File: config.mk
export PLATFORM = asap7
export DESIGN_NAME = spi_mcp4822_dac_writer
export DESIGN_NICKNAME = d
export VERILOG_FILES = /design/src/rtl/spi_mcp4822_dac_writer.sv
export SDC_FILE = /design/constraint.sdc
export NUM_CORES = 1
export LEC_CHECK = 0
export ABC_AREA = 1
export BUFFER_PORTS_ARGS = -buffer_cell BUFx2_ASAP7_75t_R
export CORE_MARGIN = 1
export CORE_UTILIZATION = 35
export CORNER = BC
export DETAILED_ROUTE_END_ITERATION = 16
export MAX_ROUTING_LAYER = M5
export SETUP_SLACK_MARGIN = 20.0
export SLEW_MARGIN = 15
export SYNTH_ARGS = -nofsm -noshare
export SYNTH_HDL_FRONTEND = slang
export SYNTH_SLANG_ARGS = --single-unit
File: constraint.sdc
# times in ps, capacitances in fF
create_clock -name clk -period 405 [get_ports clk]
set_input_delay 0 -clock clk [delete_from_list [all_inputs] [get_ports clk]]
set_output_delay 0 -clock clk [all_outputs]
set_load 1 [all_outputs]
File: src/rtl/spi_mcp4822_dac_writer.sv
// Writes 12-bit samples to an MCP4822 DAC over write-only SPI (mode 0,0, 16-bit frame, MSB first).
// Define SPI_DAC_LDAC_EN to add the o_LDAC_n output and its post-frame LDAC pulse.
module spi_mcp4822_dac_writer #(
    parameter bit CHANNEL  = 1'b0,
    parameter bit GAIN_1X  = 1'b1,
    parameter int SCK_HALF = 70
) (
    input  logic        clk,
    input  logic        rst_n,
    input  logic [11:0] i_DATA,
    input  logic        i_DATA_VALID,
    output logic        MOSI,
    output logic        SCK,
    output logic        CS,
    output logic        o_BUSY,
    output logic        o_OVERRUN
`ifdef SPI_DAC_LDAC_EN
    ,
    output logic        o_LDAC_n
`endif
);

    localparam int              HC_W    = (SCK_HALF > 1) ? $clog2(SCK_HALF) : 1;
    localparam logic [HC_W-1:0] HC_LAST = HC_W'(SCK_HALF - 1);

    if (SCK_HALF < 1) begin : g_bad_sck_half
        $error("spi_mcp4822_dac_writer: SCK_HALF must be >= 1");
    end

    typedef enum logic [2:0] {
        IDLE,
        SETUP,
        SHIFT,
        HOLD,
        GAP
`ifdef SPI_DAC_LDAC_EN
        ,
        LDAC
`endif
    } state_t;

    state_t          state;
    logic [HC_W-1:0] hc;
    logic [4:0]      bit_cnt;
    logic [14:0]     shreg;
    logic [11:0]     pending_data;
    logic            pending_full;
    logic            consume;
    logic            hc_done;
    logic [15:0]     frame_word;

    assign consume    = (state == IDLE) && pending_full;
    assign hc_done    = (hc == HC_LAST);
    assign frame_word = {CHANNEL, 1'b0, GAIN_1X, 1'b1, pending_data};

    always_ff @(posedge clk) begin
        if (!rst_n) begin
            state        <= IDLE;
            hc           <= '0;
            bit_cnt      <= '0;
            shreg        <= '0;
            pending_data <= '0;
            pending_full <= 1'b0;
            MOSI         <= 1'b0;
            SCK          <= 1'b0;
            CS           <= 1'b1;
            o_BUSY       <= 1'b0;
            o_OVERRUN    <= 1'b0;
`ifdef SPI_DAC_LDAC_EN
            o_LDAC_n     <= 1'b1;
`endif
        end else begin
            o_OVERRUN <= 1'b0;

            // A strobe on the consuming edge refills the slot rather than overrunning it.
            if (i_DATA_VALID) begin
                pending_data <= i_DATA;
                pending_full <= 1'b1;
                if (pending_full && !consume)
                    o_OVERRUN <= 1'b1;
            end else if (consume) begin
                pending_full <= 1'b0;
            end

            if (state != IDLE)
                hc <= hc_done ? '0 : hc + 1'b1;

            case (state)
                IDLE: begin
                    hc <= '0;
                    if (pending_full) begin
                        CS      <= 1'b0;
                        MOSI    <= frame_word[15];
                        shreg   <= frame_word[14:0];
                        bit_cnt <= '0;
                        o_BUSY  <= 1'b1;
                        state   <= SETUP;
                    end
                end
                SETUP: begin
                    if (hc_done) begin
                        SCK   <= 1'b1;
                        state <= SHIFT;
                    end
                end
                // Sixteen full SCK periods; the trailing low half of the last one
                // precedes HOLD, giving a CS-low window of 34 half-periods.
                SHIFT: begin
                    if (hc_done) begin
                        if (SCK) begin
                            SCK     <= 1'b0;
                            bit_cnt <= bit_cnt + 1'b1;
                            if (bit_cnt != 5'd15) begin
                                MOSI  <= shreg[14];
                                shreg <= {shreg[13:0], 1'b0};
                            end
                        end else if (bit_cnt == 5'd16) begin
                            state <= HOLD;
                        end else begin
                            SCK <= 1'b1;
                        end
                    end
                end
                HOLD: begin
                    if (hc_done) begin
                        CS    <= 1'b1;
                        MOSI  <= 1'b0;
                        state <= GAP;
                    end
                end
                GAP: begin
                    if (hc_done) begin
`ifdef SPI_DAC_LDAC_EN
                        o_LDAC_n <= 1'b0;
                        state    <= LDAC;
`else
                        o_BUSY   <= 1'b0;
                        state    <= IDLE;
`endif
                    end
                end
`ifdef SPI_DAC_LDAC_EN
                LDAC: begin
                    if (hc_done) begin
                        o_LDAC_n <= 1'b1;
                        o_BUSY   <= 1'b0;
                        state    <= IDLE;
                    end
                end
`endif
                default: state <= IDLE;
            endcase
        end
    end

endmodule

==> results.json, run 1 <==
{
  "grt-ovfl-total": 0,
  "vias": 2545,
  "hpwl_um": 426,
  "pin_count": 20,
  "grt_pass1_vias": 2495,
  "power_uw": 419,
  "ys.warnings.count": 1,
  "start_util_pct": 36.4,
  "arrival_ps": 281,
  "path_cells": "INVx1 > NAND3x1 > OAI21x1 > NAND2x2 > INVx3 > AO21x1 > AOI21x1",
  "drc": 0,
  "period_needed_ps": 251,
  "slew_viol_final": 0,
  "cts_buffers": 5,
  "drt_iter0_drc": 41,
  "dpl.cell_count": 393,
  "critPathRequiredTime_ps": 435,
  "worstMarginPinSlew_ps": 98.2,
  "worstSetupPathType": "flip-flop to flip-flop",
  "worst_path_largest_cell_delay_ps": 56,
  "crit_family": "simple AND/OR/NAND/NOR gates",
  "die_w_um": 12.6,
  "path_buf_inv": 2,
  "numPortBuffers": 19,
  "finish.net_count": 381,
  "clk_path_buf_depth": 2,
  "firstDrtPassIters": 4,
  "yosysSeqAreaShare_pct": 35.6,
  "ir_drop_mv": 2.58,
  "place_ws_ps": 158,
  "hold_viol": 0,
  "grt_pass1_wl_um": 1130,
  "hp-class": "primary input to flip-flop",
  "via_per_inst": 5.74,
  "drive_gt1_share_pct": 32.7,
  "status": "completed",
  "p_per_area_nw_per_um2": 9230,
  "core-area_um2": 108,
  "max_slew_margin_pct": 69.3,
  "postLayoutCoreUtil_pct": 42.0,
  "n_fill_cell": 548,
  "p_leak_nw": 26.0,
  "antenna_cells": 0,
  "synth.avg_cell_area_um2": 0.127,
  "ys_ff_latch": 48,
  "ant_nets": 0,
  "final_common_cell": "BUFx2",
  "clock_latency_ps": 44,
  "postCtsSetupBuffers": 0,
  "place_area_um2": 41.7,
  "gp_congestion": 0.557,
  "setup_viol": 0,
  "die_area_um2": 159,
  "syn_to_final_growth_pct": 15.4,
  "detail_route.wl_per_cell_um": 1.45,
  "path_clk_slew_ps": 37,
  "rsz0062_at_grt": "no",
  "crit_path_start_kind": "flip-flop",
  "wl_um": 642,
  "skew_ps": 4.80,
  "grt_max_degree": 28,
  "cts_tree": "built",
  "fmax_mhz": 3990,
  "dieHeight_um": 12.6,
  "finish.instance_area_um2": 45.4,
  "setup_tns_ps": 0,
  "hold_ws_ps": 1.92,
  "cp-end-kind": "flip-flop",
  "layout_common_cells": "BUFx2 (66), INVx1 (49), DFFHQNx1 (48)",
  "cts.htree.levels": 2,
  "synth_cell_types": 26,
  "clockRootBuffer": "BUFx2",
  "syn-num-nets": 325,
  "cp_slowest_cell": "DFFHQNx1",
  "worstPathMaxFanout": 18,
  "netlist_area_um2": 39.3,
  "syn-instance-count": 310,
  "setup_ws_ps": 154,
  "cts_sinks": 48,
  "rows": 38,
  "fin_cells": 443,
  "grt_usage_pct": 6.94,
  "drv_cap": 0,
  "period_share_pct": 61.9
}
cell families after synthesis:
family          synth area share (%)
compound gates                  27.4
xor+xnor                       0.815
simple gates                    26.7
buf+inv                         9.56
flops                           35.6
metal layers:
metal / up-vias / global-route usage (%) / wire length [um]
M2: 1367 / 13.1 / 296
M6: 0 / - / 0
M7: - / - / 0
M1: 1109 / - / -
M5: 0 / 0.891 / 7
M3: 60 / 10.0 / 307
M4: 9 / 1.97 / 31
cells in the mapped netlist:
cell / n / share of area, %
NAND3x1: 21 / 8.6
BUFx6f: 3 / 1.1
BUFx12f: 1 / 0.67
AO22x1: 1 / 0.33
AND3x1: 9 / 2.0
AND2x2: 7 / 1.6
INVx3: 2 / 0.37
XNOR2x2: 1 / 0.41
DFFHQNx1: 48 / 36
NOR2x1: 28 / 6.2
OA21x2: 25 / 6.5
OR2x2: 1 / 0.22
AO221x1: 1 / 0.37
OA211x2: 1 / 0.30
AND2x4: 1 / 0.37
NOR2x2: 4 / 1.5
XOR2x2: 1 / 0.41
NOR3x1: 1 / 0.41
INVx1: 49 / 5.4
AO21x1: 16 / 3.6
NAND2x2: 5 / 1.9
BUFx2: 9 / 1.7
OAI21x1: 29 / 8.6
NAND2x1: 18 / 4.0
INVx2: 2 / 0.30
AOI21x1: 26 / 7.7
layout make-up:
type / instances / area (um2) / area share (%)
multi-input combinational: 196 / 21.6 / 47.5
sequential: 48 / 14.0 / 30.8
timing repair buffer: 62 / 4.53 / 9.99
inverter: 53 / 2.41 / 5.30
tap: 76 / 2.22 / 4.88
clock buffer: 6 / 0.481 / 1.06
clock inverter: 2 / 0.175 / 0.385
final timing paths:
check	start	endpoint	slack (ps)	cells after the start
max	hc[0]$_SDFFE_PP0P_	bit_cnt[3]$_SDFFE_PN0P_	154	7
min	i_DATA[10]	pending_data[10]$_SDFFE_PN0P_	2	5
max reg2reg	hc[0]$_SDFFE_PP0P_	bit_cnt[3]$_SDFFE_PN0P_	154	7
min reg2reg	o_BUSY$_SDFFE_PN0P_	o_BUSY$_SDFFE_PN0P_	45	3
flip-flops by register name (all words and copies together), names as in the netlist, 3 cells and up:
signal	flops
state	3
bit_cnt	5
pending_data	12
hc	7
shreg	15
power breakdown:
| group | internal (mW) | total (mW) | leakage [nW] | switching (mW) |
|---|---|---|---|---|
| clock | 0.0267 | 0.0905 | 0.435 | 0.0638 |
| sequential | 0.195 | 0.203 | 7.79 | 0.00865 |
| combinational | 0.0441 | 0.125 | 17.8 | 0.0808 |
repair_timing:
| item | CTS | global route |
|---|---|---|
| gates resized for setup | 0 | 0 |
| hold endpoints to repair | 16 | 1 |
| hold buffers | 41 | 1 |
tightest hold or removal path, stage by stage:
cell and delay (ps):
BUFx2 10, BUFx2 12, BUFx2 12, OA21x2 15, BUFx2 12
Note: power is estimated with default switching activity, not from simulation.
==> run 2, diff against run 1 <==
--- a/config.mk
+++ b/config.mk
@@ -5,7 +5,7 @@
 export SDC_FILE = /design/constraint.sdc
 export NUM_CORES = 1
 export LEC_CHECK = 0
-export ABC_AREA = 1
+export ABC_AREA = 0
 export BUFFER_PORTS_ARGS = -buffer_cell BUFx2_ASAP7_75t_R
 export CORE_MARGIN = 1
 export CORE_UTILIZATION = 35
==> constraint.sdc (replaced) <==
# times in ps, capacitances in fF
create_clock -name clk -period 230 [get_ports clk]
set_input_delay 0 -clock clk [delete_from_list [all_inputs] [get_ports clk]]
set_output_delay 0 -clock clk [all_outputs]
set_load 1 [all_outputs]
==> run 2 against run 1 <==
Wire length fell by 10%. Synthesized area decreased by 15%. Critical path depth fell by 2. Power grew 63%. Clock skew is 0.81 ps lower. Fmax rose by 22%. First-iteration DRC count is 110% higher. Die area down 13%. Design area down 8.6%. Cell count decreased by 8.4%. Clock-buffer cell count grew 1.
==> results.json, run 2 <==
{
  "numPortBuffers": 19,
  "slew_viol_final": 0,
  "worstPathMaxFanout": 11,
  "hold_depth": 3,
  "status": "completed",
  "clock_latency_ps": 41,
  "ys_ff_latch": 48,
  "pin_count": 20,
  "synthArstFlopShare_pct": 0,
  "drive_gt1_share_pct": 44.0,
  "grt_pass1_wl_um": 1010,
  "synth_area_leader_cell": "DFFHQNx1",
  "die_area_um2": 139,
  "clockRootBuffer": "BUFx2",
  "antenna_cells": 0,
  "wl_um": 577,
  "setup_ws_ps": 24.0,
  "finish.instance_area_um2": 41.5,
  "ant_nets": 0,
  "top_register": "shreg",
  "setup_viol": 0,
  "p_leak_nw": 27.2,
  "critPathRequiredTime_ps": 262,
  "worstMarginPinSlew_ps": 158,
  "layout_common_cells": "BUFx2 (65), DFFHQNx1 (48), NAND2x1 (33)",
  "hold_viol": 0,
  "place_ws_ps": 8.27,
  "ir_drop_mv": 4.53,
  "cts_sinks": 48,
  "synth.most_common_cell": "DFFHQNx1",
  "grt_max_degree": 25,
  "synth-main-ff-cell": "DFFHQNx1",
  "multi_input_area_um2": 16.8,
  "detail_route.wl_per_cell_um": 1.42,
  "drc": 0,
  "yosysSeqAreaShare_pct": 41.8,
  "drt_iter0_drc": 87,
  "period_share_pct": 89.6,
  "syn-num-nets": 275,
  "vias": 2490,
  "dieHeight_um": 11.8,
  "setup_tns_ps": 0,
  "path_clk_slew_ps": 32,
  "p_per_area_nw_per_um2": 16500,
  "hpwl_um": 384,
  "die_w_um": 11.8,
  "cts_buffers": 5,
  "period_needed_ps": 206,
  "start_util_pct": 36.4,
  "hp-start": "rst_n",
  "reg2reg_depth": 5,
  "place_area_um2": 37.3,
  "finish.net_count": 350,
  "synth.avg_cell_area_um2": 0.129,
  "max_slew_margin_pct": 50.6,
  "worstSetupPathType": "flip-flop to flip-flop",
  "crit_start": "bit_cnt[3]$_SDFFE_PN0P_",
  "cts_tree": "built",
  "seq_area_um2": 14.0,
  "synth_commonest_cells": "DFFHQNx1 (48), NAND2x1 (33), INVx1 (31), OA211x2 (28), AND3x1 (19)",
  "grt-ovfl-total": 0,
  "syn-instance-count": 260,
  "cp-end-kind": "flip-flop",
  "grt_pass1_vias": 2398,
  "firstDrtPassIters": 4,
  "arrival_ps": 238,
  "power_uw": 683,
  "drv_cap": 0,
  "hp-class": "primary input to flip-flop",
  "fmax_mhz": 4850,
  "skew_ps": 3.99,
  "n_fill_cell": 471,
  "final_common_cell": "BUFx2",
  "netlist.area_leader.share_pct": 41.8,
  "syn_to_final_growth_pct": 24.0,
  "cts.htree.levels": 2,
  "core-area_um2": 91.9,
  "rr_startpoint": "bit_cnt[3]$_SDFFE_PN0P_",
  "via_per_inst": 6.13,
  "crit_path_start_kind": "flip-flop",
  "ys.warnings.count": 1,
  "top_regs": "shreg x15, pending_data x12, hc x7",
  "netlist_area_um2": 33.5,
  "largest_reg_flops": 15,
  "synth_cell_types": 28,
  "gp_congestion": 0.589,
  "rsz0062_at_grt": "no",
  "clk_path_buf_depth": 2,
  "grt_usage_pct": 7.16,
  "synth_area_leaders": "DFFHQNx1 (42%), OA211x2 (9.8%), NAND2x1 (8.6%)",
  "rows": 35
}
## run 2: path summary, 6_finish.rpt
check                           endpoint  slack, ps
setup / recovery   shreg[0]$_SDFFE_PN0P_         24
hold / removal        hc[0]$_SDFFE_PP0P_          2
setup reg to reg   shreg[0]$_SDFFE_PN0P_         24
hold reg to reg   shreg[12]$_SDFFE_PN0P_         41
## run 2: stage by stage
stage | util [%] | cells | hold slack, ps
after floorplan | - | 260 | -0.538
after global placement | 40.7 | 354 | 14.2
after detailed placement | 40.7 | 354 | 14.5
after CTS | 45.0 | 406 | 0.159
after global routing | 45.2 | 406 | 1.85
final | 45.2 | 406 | 1.83
## run 2: final cells by class
type                    instances  area share (%)
clock buffers                   7            1.44
inverters                      31            3.27
flip-flops and latches         48            33.7
well taps                      70            4.92
repair buffers                 83            16.0
clock inverters                 1           0.176
multi-input cells             166            40.4
## run 2: metal layers
| layer | part of all wire, % | routed length, um | global-route usage (%) | vias to the layer above |
|---|---|---|---|---|
| M7 | 0 | 0 | - | - |
| M2 | 41 | 239 | 11.9 | 1338 |
| M4 | 5.2 | 30 | 1.20 | 18 |
| M1 | - | - | - | 1045 |
| M5 | 3.6 | 21 | 1.97 | 0 |
| M6 | 0 | 0 | - | 0 |
| M3 | 49 | 285 | 11.5 | 89 |
## run 2: logic make-up after synthesis
| kind of cell | Yosys count | synth area share (%) |
|---|---|---|
| buffers and inverters | 47 | 8.37 |
| flip-flops | 48 | 41.8 |
| AND/OR/NAND/NOR | 97 | 26.4 |
| AO/OA/AOI/OAI | 65 | 21.9 |
| XOR/XNOR | 3 | 1.44 |
## run 2: worst max-delay path: stages (launching register included)
cell	delay (ps)
DFFHQNx1	43
OR4x1	30
OR5x1	37
OA211x2	49
OR3x1	27
NAND2x1	8
## run 2: repair_timing
| action | CTS | global route |
|---|---|---|
| gates cloned | 1 | 0 |
| endpoints found under the hold margin | 26 | 0 |
| resized for setup | 0 | 4 |
| setup buffers | 2 | 0 |
| hold buffers | 41 | 0 |
| pin swaps | 1 | 0 |
| endpoints found under the setup margin | 13 | 10 |
## run 2: power breakdown
| group | internal (mW) | switching [mW] | total [mW] |
|---|---|---|---|
| Clock | 0.0531 | 0.103 | 0.156 |
| Sequential | 0.341 | 0.0148 | 0.356 |
| Combinational | 0.0872 | 0.0841 | 0.171 |
==> run 3, diff against run 2 <==
--- a/config.mk
+++ b/config.mk
@@ -12,6 +12,7 @@
 export CORNER = BC
 export DETAILED_ROUTE_END_ITERATION = 16
 export MAX_ROUTING_LAYER = M5
+export REMOVE_ABC_BUFFERS = 1
 export SETUP_SLACK_MARGIN = 20.0
 export SLEW_MARGIN = 15
 export SYNTH_ARGS = -nofsm -noshare
==> run 3 against run 2 <==
Design area shrank 1.8%. Fmax is essentially flat. Combinational power about the same. Sequential cell count did not move. Critical path type unchanged. Clock power decreased by 16%. Largest power group unchanged. First-iteration DRC count fell by 44%. Sequential power about the same.
==> results.json, run 3 (synthesis gave the netlist of run 2 again) <==
{
  "crit_end": "shreg[6]$_SDFFE_PN0P_",
  "die_w_um": 11.8,
  "vias": 2445,
  "ant_nets": 0,
  "numPortBuffers": 19,
  "max_slew_margin_pct": 53.5,
  "largest_reg_flops": 15,
  "detail_route.wl_per_cell_um": 1.47,
  "hpwl_um": 381,
  "rrSetupSlack_ps": 24,
  "hp-class": "primary input to flip-flop",
  "arrival_ps": 239,
  "critPathRequiredTime_ps": 263,
  "rsz0062_at_grt": "yes",
  "grt_usage_pct": 7.13,
  "grtUsagem3_pct": 11.0,
  "worstPathMaxFanout": 12,
  "grt_pass1_wl_um": 1010,
  "hp-start": "rst_n",
  "path_clk_slew_ps": 31,
  "top_regs": "shreg x15, pending_data x12, hc x7",
  "drv_cap": 0,
  "drt_iter0_drc": 49,
  "postLayoutCoreUtil_pct": 44.4,
  "period_share_pct": 89.6,
  "pin_count": 20,
  "clk_path_buf_depth": 2,
  "grt_max_degree": 27,
  "finish.net_count": 345,
  "grt-ovfl-total": 0,
  "crit_path_start_kind": "flip-flop",
  "via_per_inst": 6.13,
  "crit_start": "bit_cnt[2]$_SDFFE_PN0P_",
  "rows": 35,
  "worstSetupPathType": "flip-flop to flip-flop",
  "firstDrtPassIters": 4,
  "cts_buffers": 5,
  "drive_gt1_share_pct": 43.2,
  "slew_viol_final": 0,
  "antenna_cells": 0,
  "final_common_cell": "BUFx2",
  "grt_use_m2_pct": 12.4,
  "reg2reg_depth": 6,
  "wl_um": 588,
  "cts_tree": "built",
  "start_util_pct": 36.4,
  "clockRootBuffer": "BUFx2",
  "skew_ps": 3.70,
  "hold_viol": 0,
  "fmax_mhz": 4850,
  "r2r_end": "shreg[6]$_SDFFE_PN0P_",
  "p_leak_nw": 26.1,
  "clock_latency_ps": 41,
  "setup_viol": 0,
  "worstMarginPinSlew_ps": 149,
  "cp-end-kind": "flip-flop",
  "syn_to_final_growth_pct": 21.8,
  "hold_ws_ps": 3.62,
  "layout_common_cells": "BUFx2 (64), DFFHQNx1 (47), NAND2x1 (33)",
  "gp_congestion": 0.537,
  "drc": 0,
  "setup_tns_ps": 0,
  "setup_ws_ps": 24.0,
  "grt_use_m4_pct": 1.29,
  "period_needed_ps": 206,
  "place_ws_ps": 9.94,
  "p_per_area_nw_per_um2": 16100,
  "status": "completed",
  "core-area_um2": 91.9,
  "busiest_layer": "M2",
  "cts.htree.levels": 2,
  "grt_pass1_vias": 2304,
  "rr_startpoint": "bit_cnt[2]$_SDFFE_PN0P_",
  "dieHeight_um": 11.8,
  "top_register": "shreg",
  "die_area_um2": 139,
  "cts_sinks": 48,
  "ir_drop_mv": 3.36
}
run 3: changes by cell type in the layout (fill, tap and decap cells not counted), sizes merged:
cell	delta
BUF	-7
run 3: how the worst min path moves through the flow:
stage / to / slack [ps] / depth (start not counted)
after floorplan: bit_cnt[3]$_SDFFE_PN0P_ / -0.5 / 1
after global placement: o_OVERRUN$_SDFF_PN0_ / 14 / 2
after detailed placement: o_OVERRUN$_SDFF_PN0_ / 15 / 2
final: shreg[5]$_SDFFE_PN0P_ / 4 / 3
after CTS: pending_data[11]$_SDFFE_PN0P_ / 0.3 / 4
after global routing: o_OVERRUN$_SDFF_PN0_ / 3 / 5
run 3: area by class of cell:
type	instances	area, um2
clock buffers	5	0.365
fillers	487	51.1
well taps	70	2.04
flip-flops and latches	48	14.0
repair buffers	78	6.14
multi-input cells	166	16.8
clock inverters	1	0.0729
inverters	31	1.36
run 3: through the flow:
step                      instances  area (um2)  total power, mW
after floorplan                 244        32.0            0.481
after global placement          350        37.0            0.513
final                           399        40.8            0.656
after detailed placement        350        37.0            0.513
after CTS                       396        40.4            0.654
after global routing            399        40.8            0.676
run 3: repair_timing:
item,4_1_cts,5_1_grt
pin swaps,1,2
cloned,1,0
endpoints found under the setup margin,11,6
hold buffers,39,1
setup buffers,0,2
hold endpoints to repair,24,1
resized for setup,0,1
run 3: critical path, cell delays in order, from the launching register on:
cell      delay [ps]
DFFHQNx1          43
OR4x1             31
OR5x1             38
OA211x2           39
BUFx3             21
NOR2x1             7
OA21x2            16
run 3: layer usage:
metal / wire [um] / vias to the layer above
M1: - / 1033
M2: 250 / 1293
M6: 0 / 0
M7: 0 / -
M4: 31 / 21
M5: 22 / 0
M3: 284 / 98
run 3: power by group:
group	leakage, nW	total (mW)	internal [mW]	switching, mW
clock network	0.266	0.131	0.0323	0.0985
registers	7.85	0.356	0.341	0.0153
logic	18.0	0.168	0.0855	0.0828
total	26.1	0.656	0.459	0.197
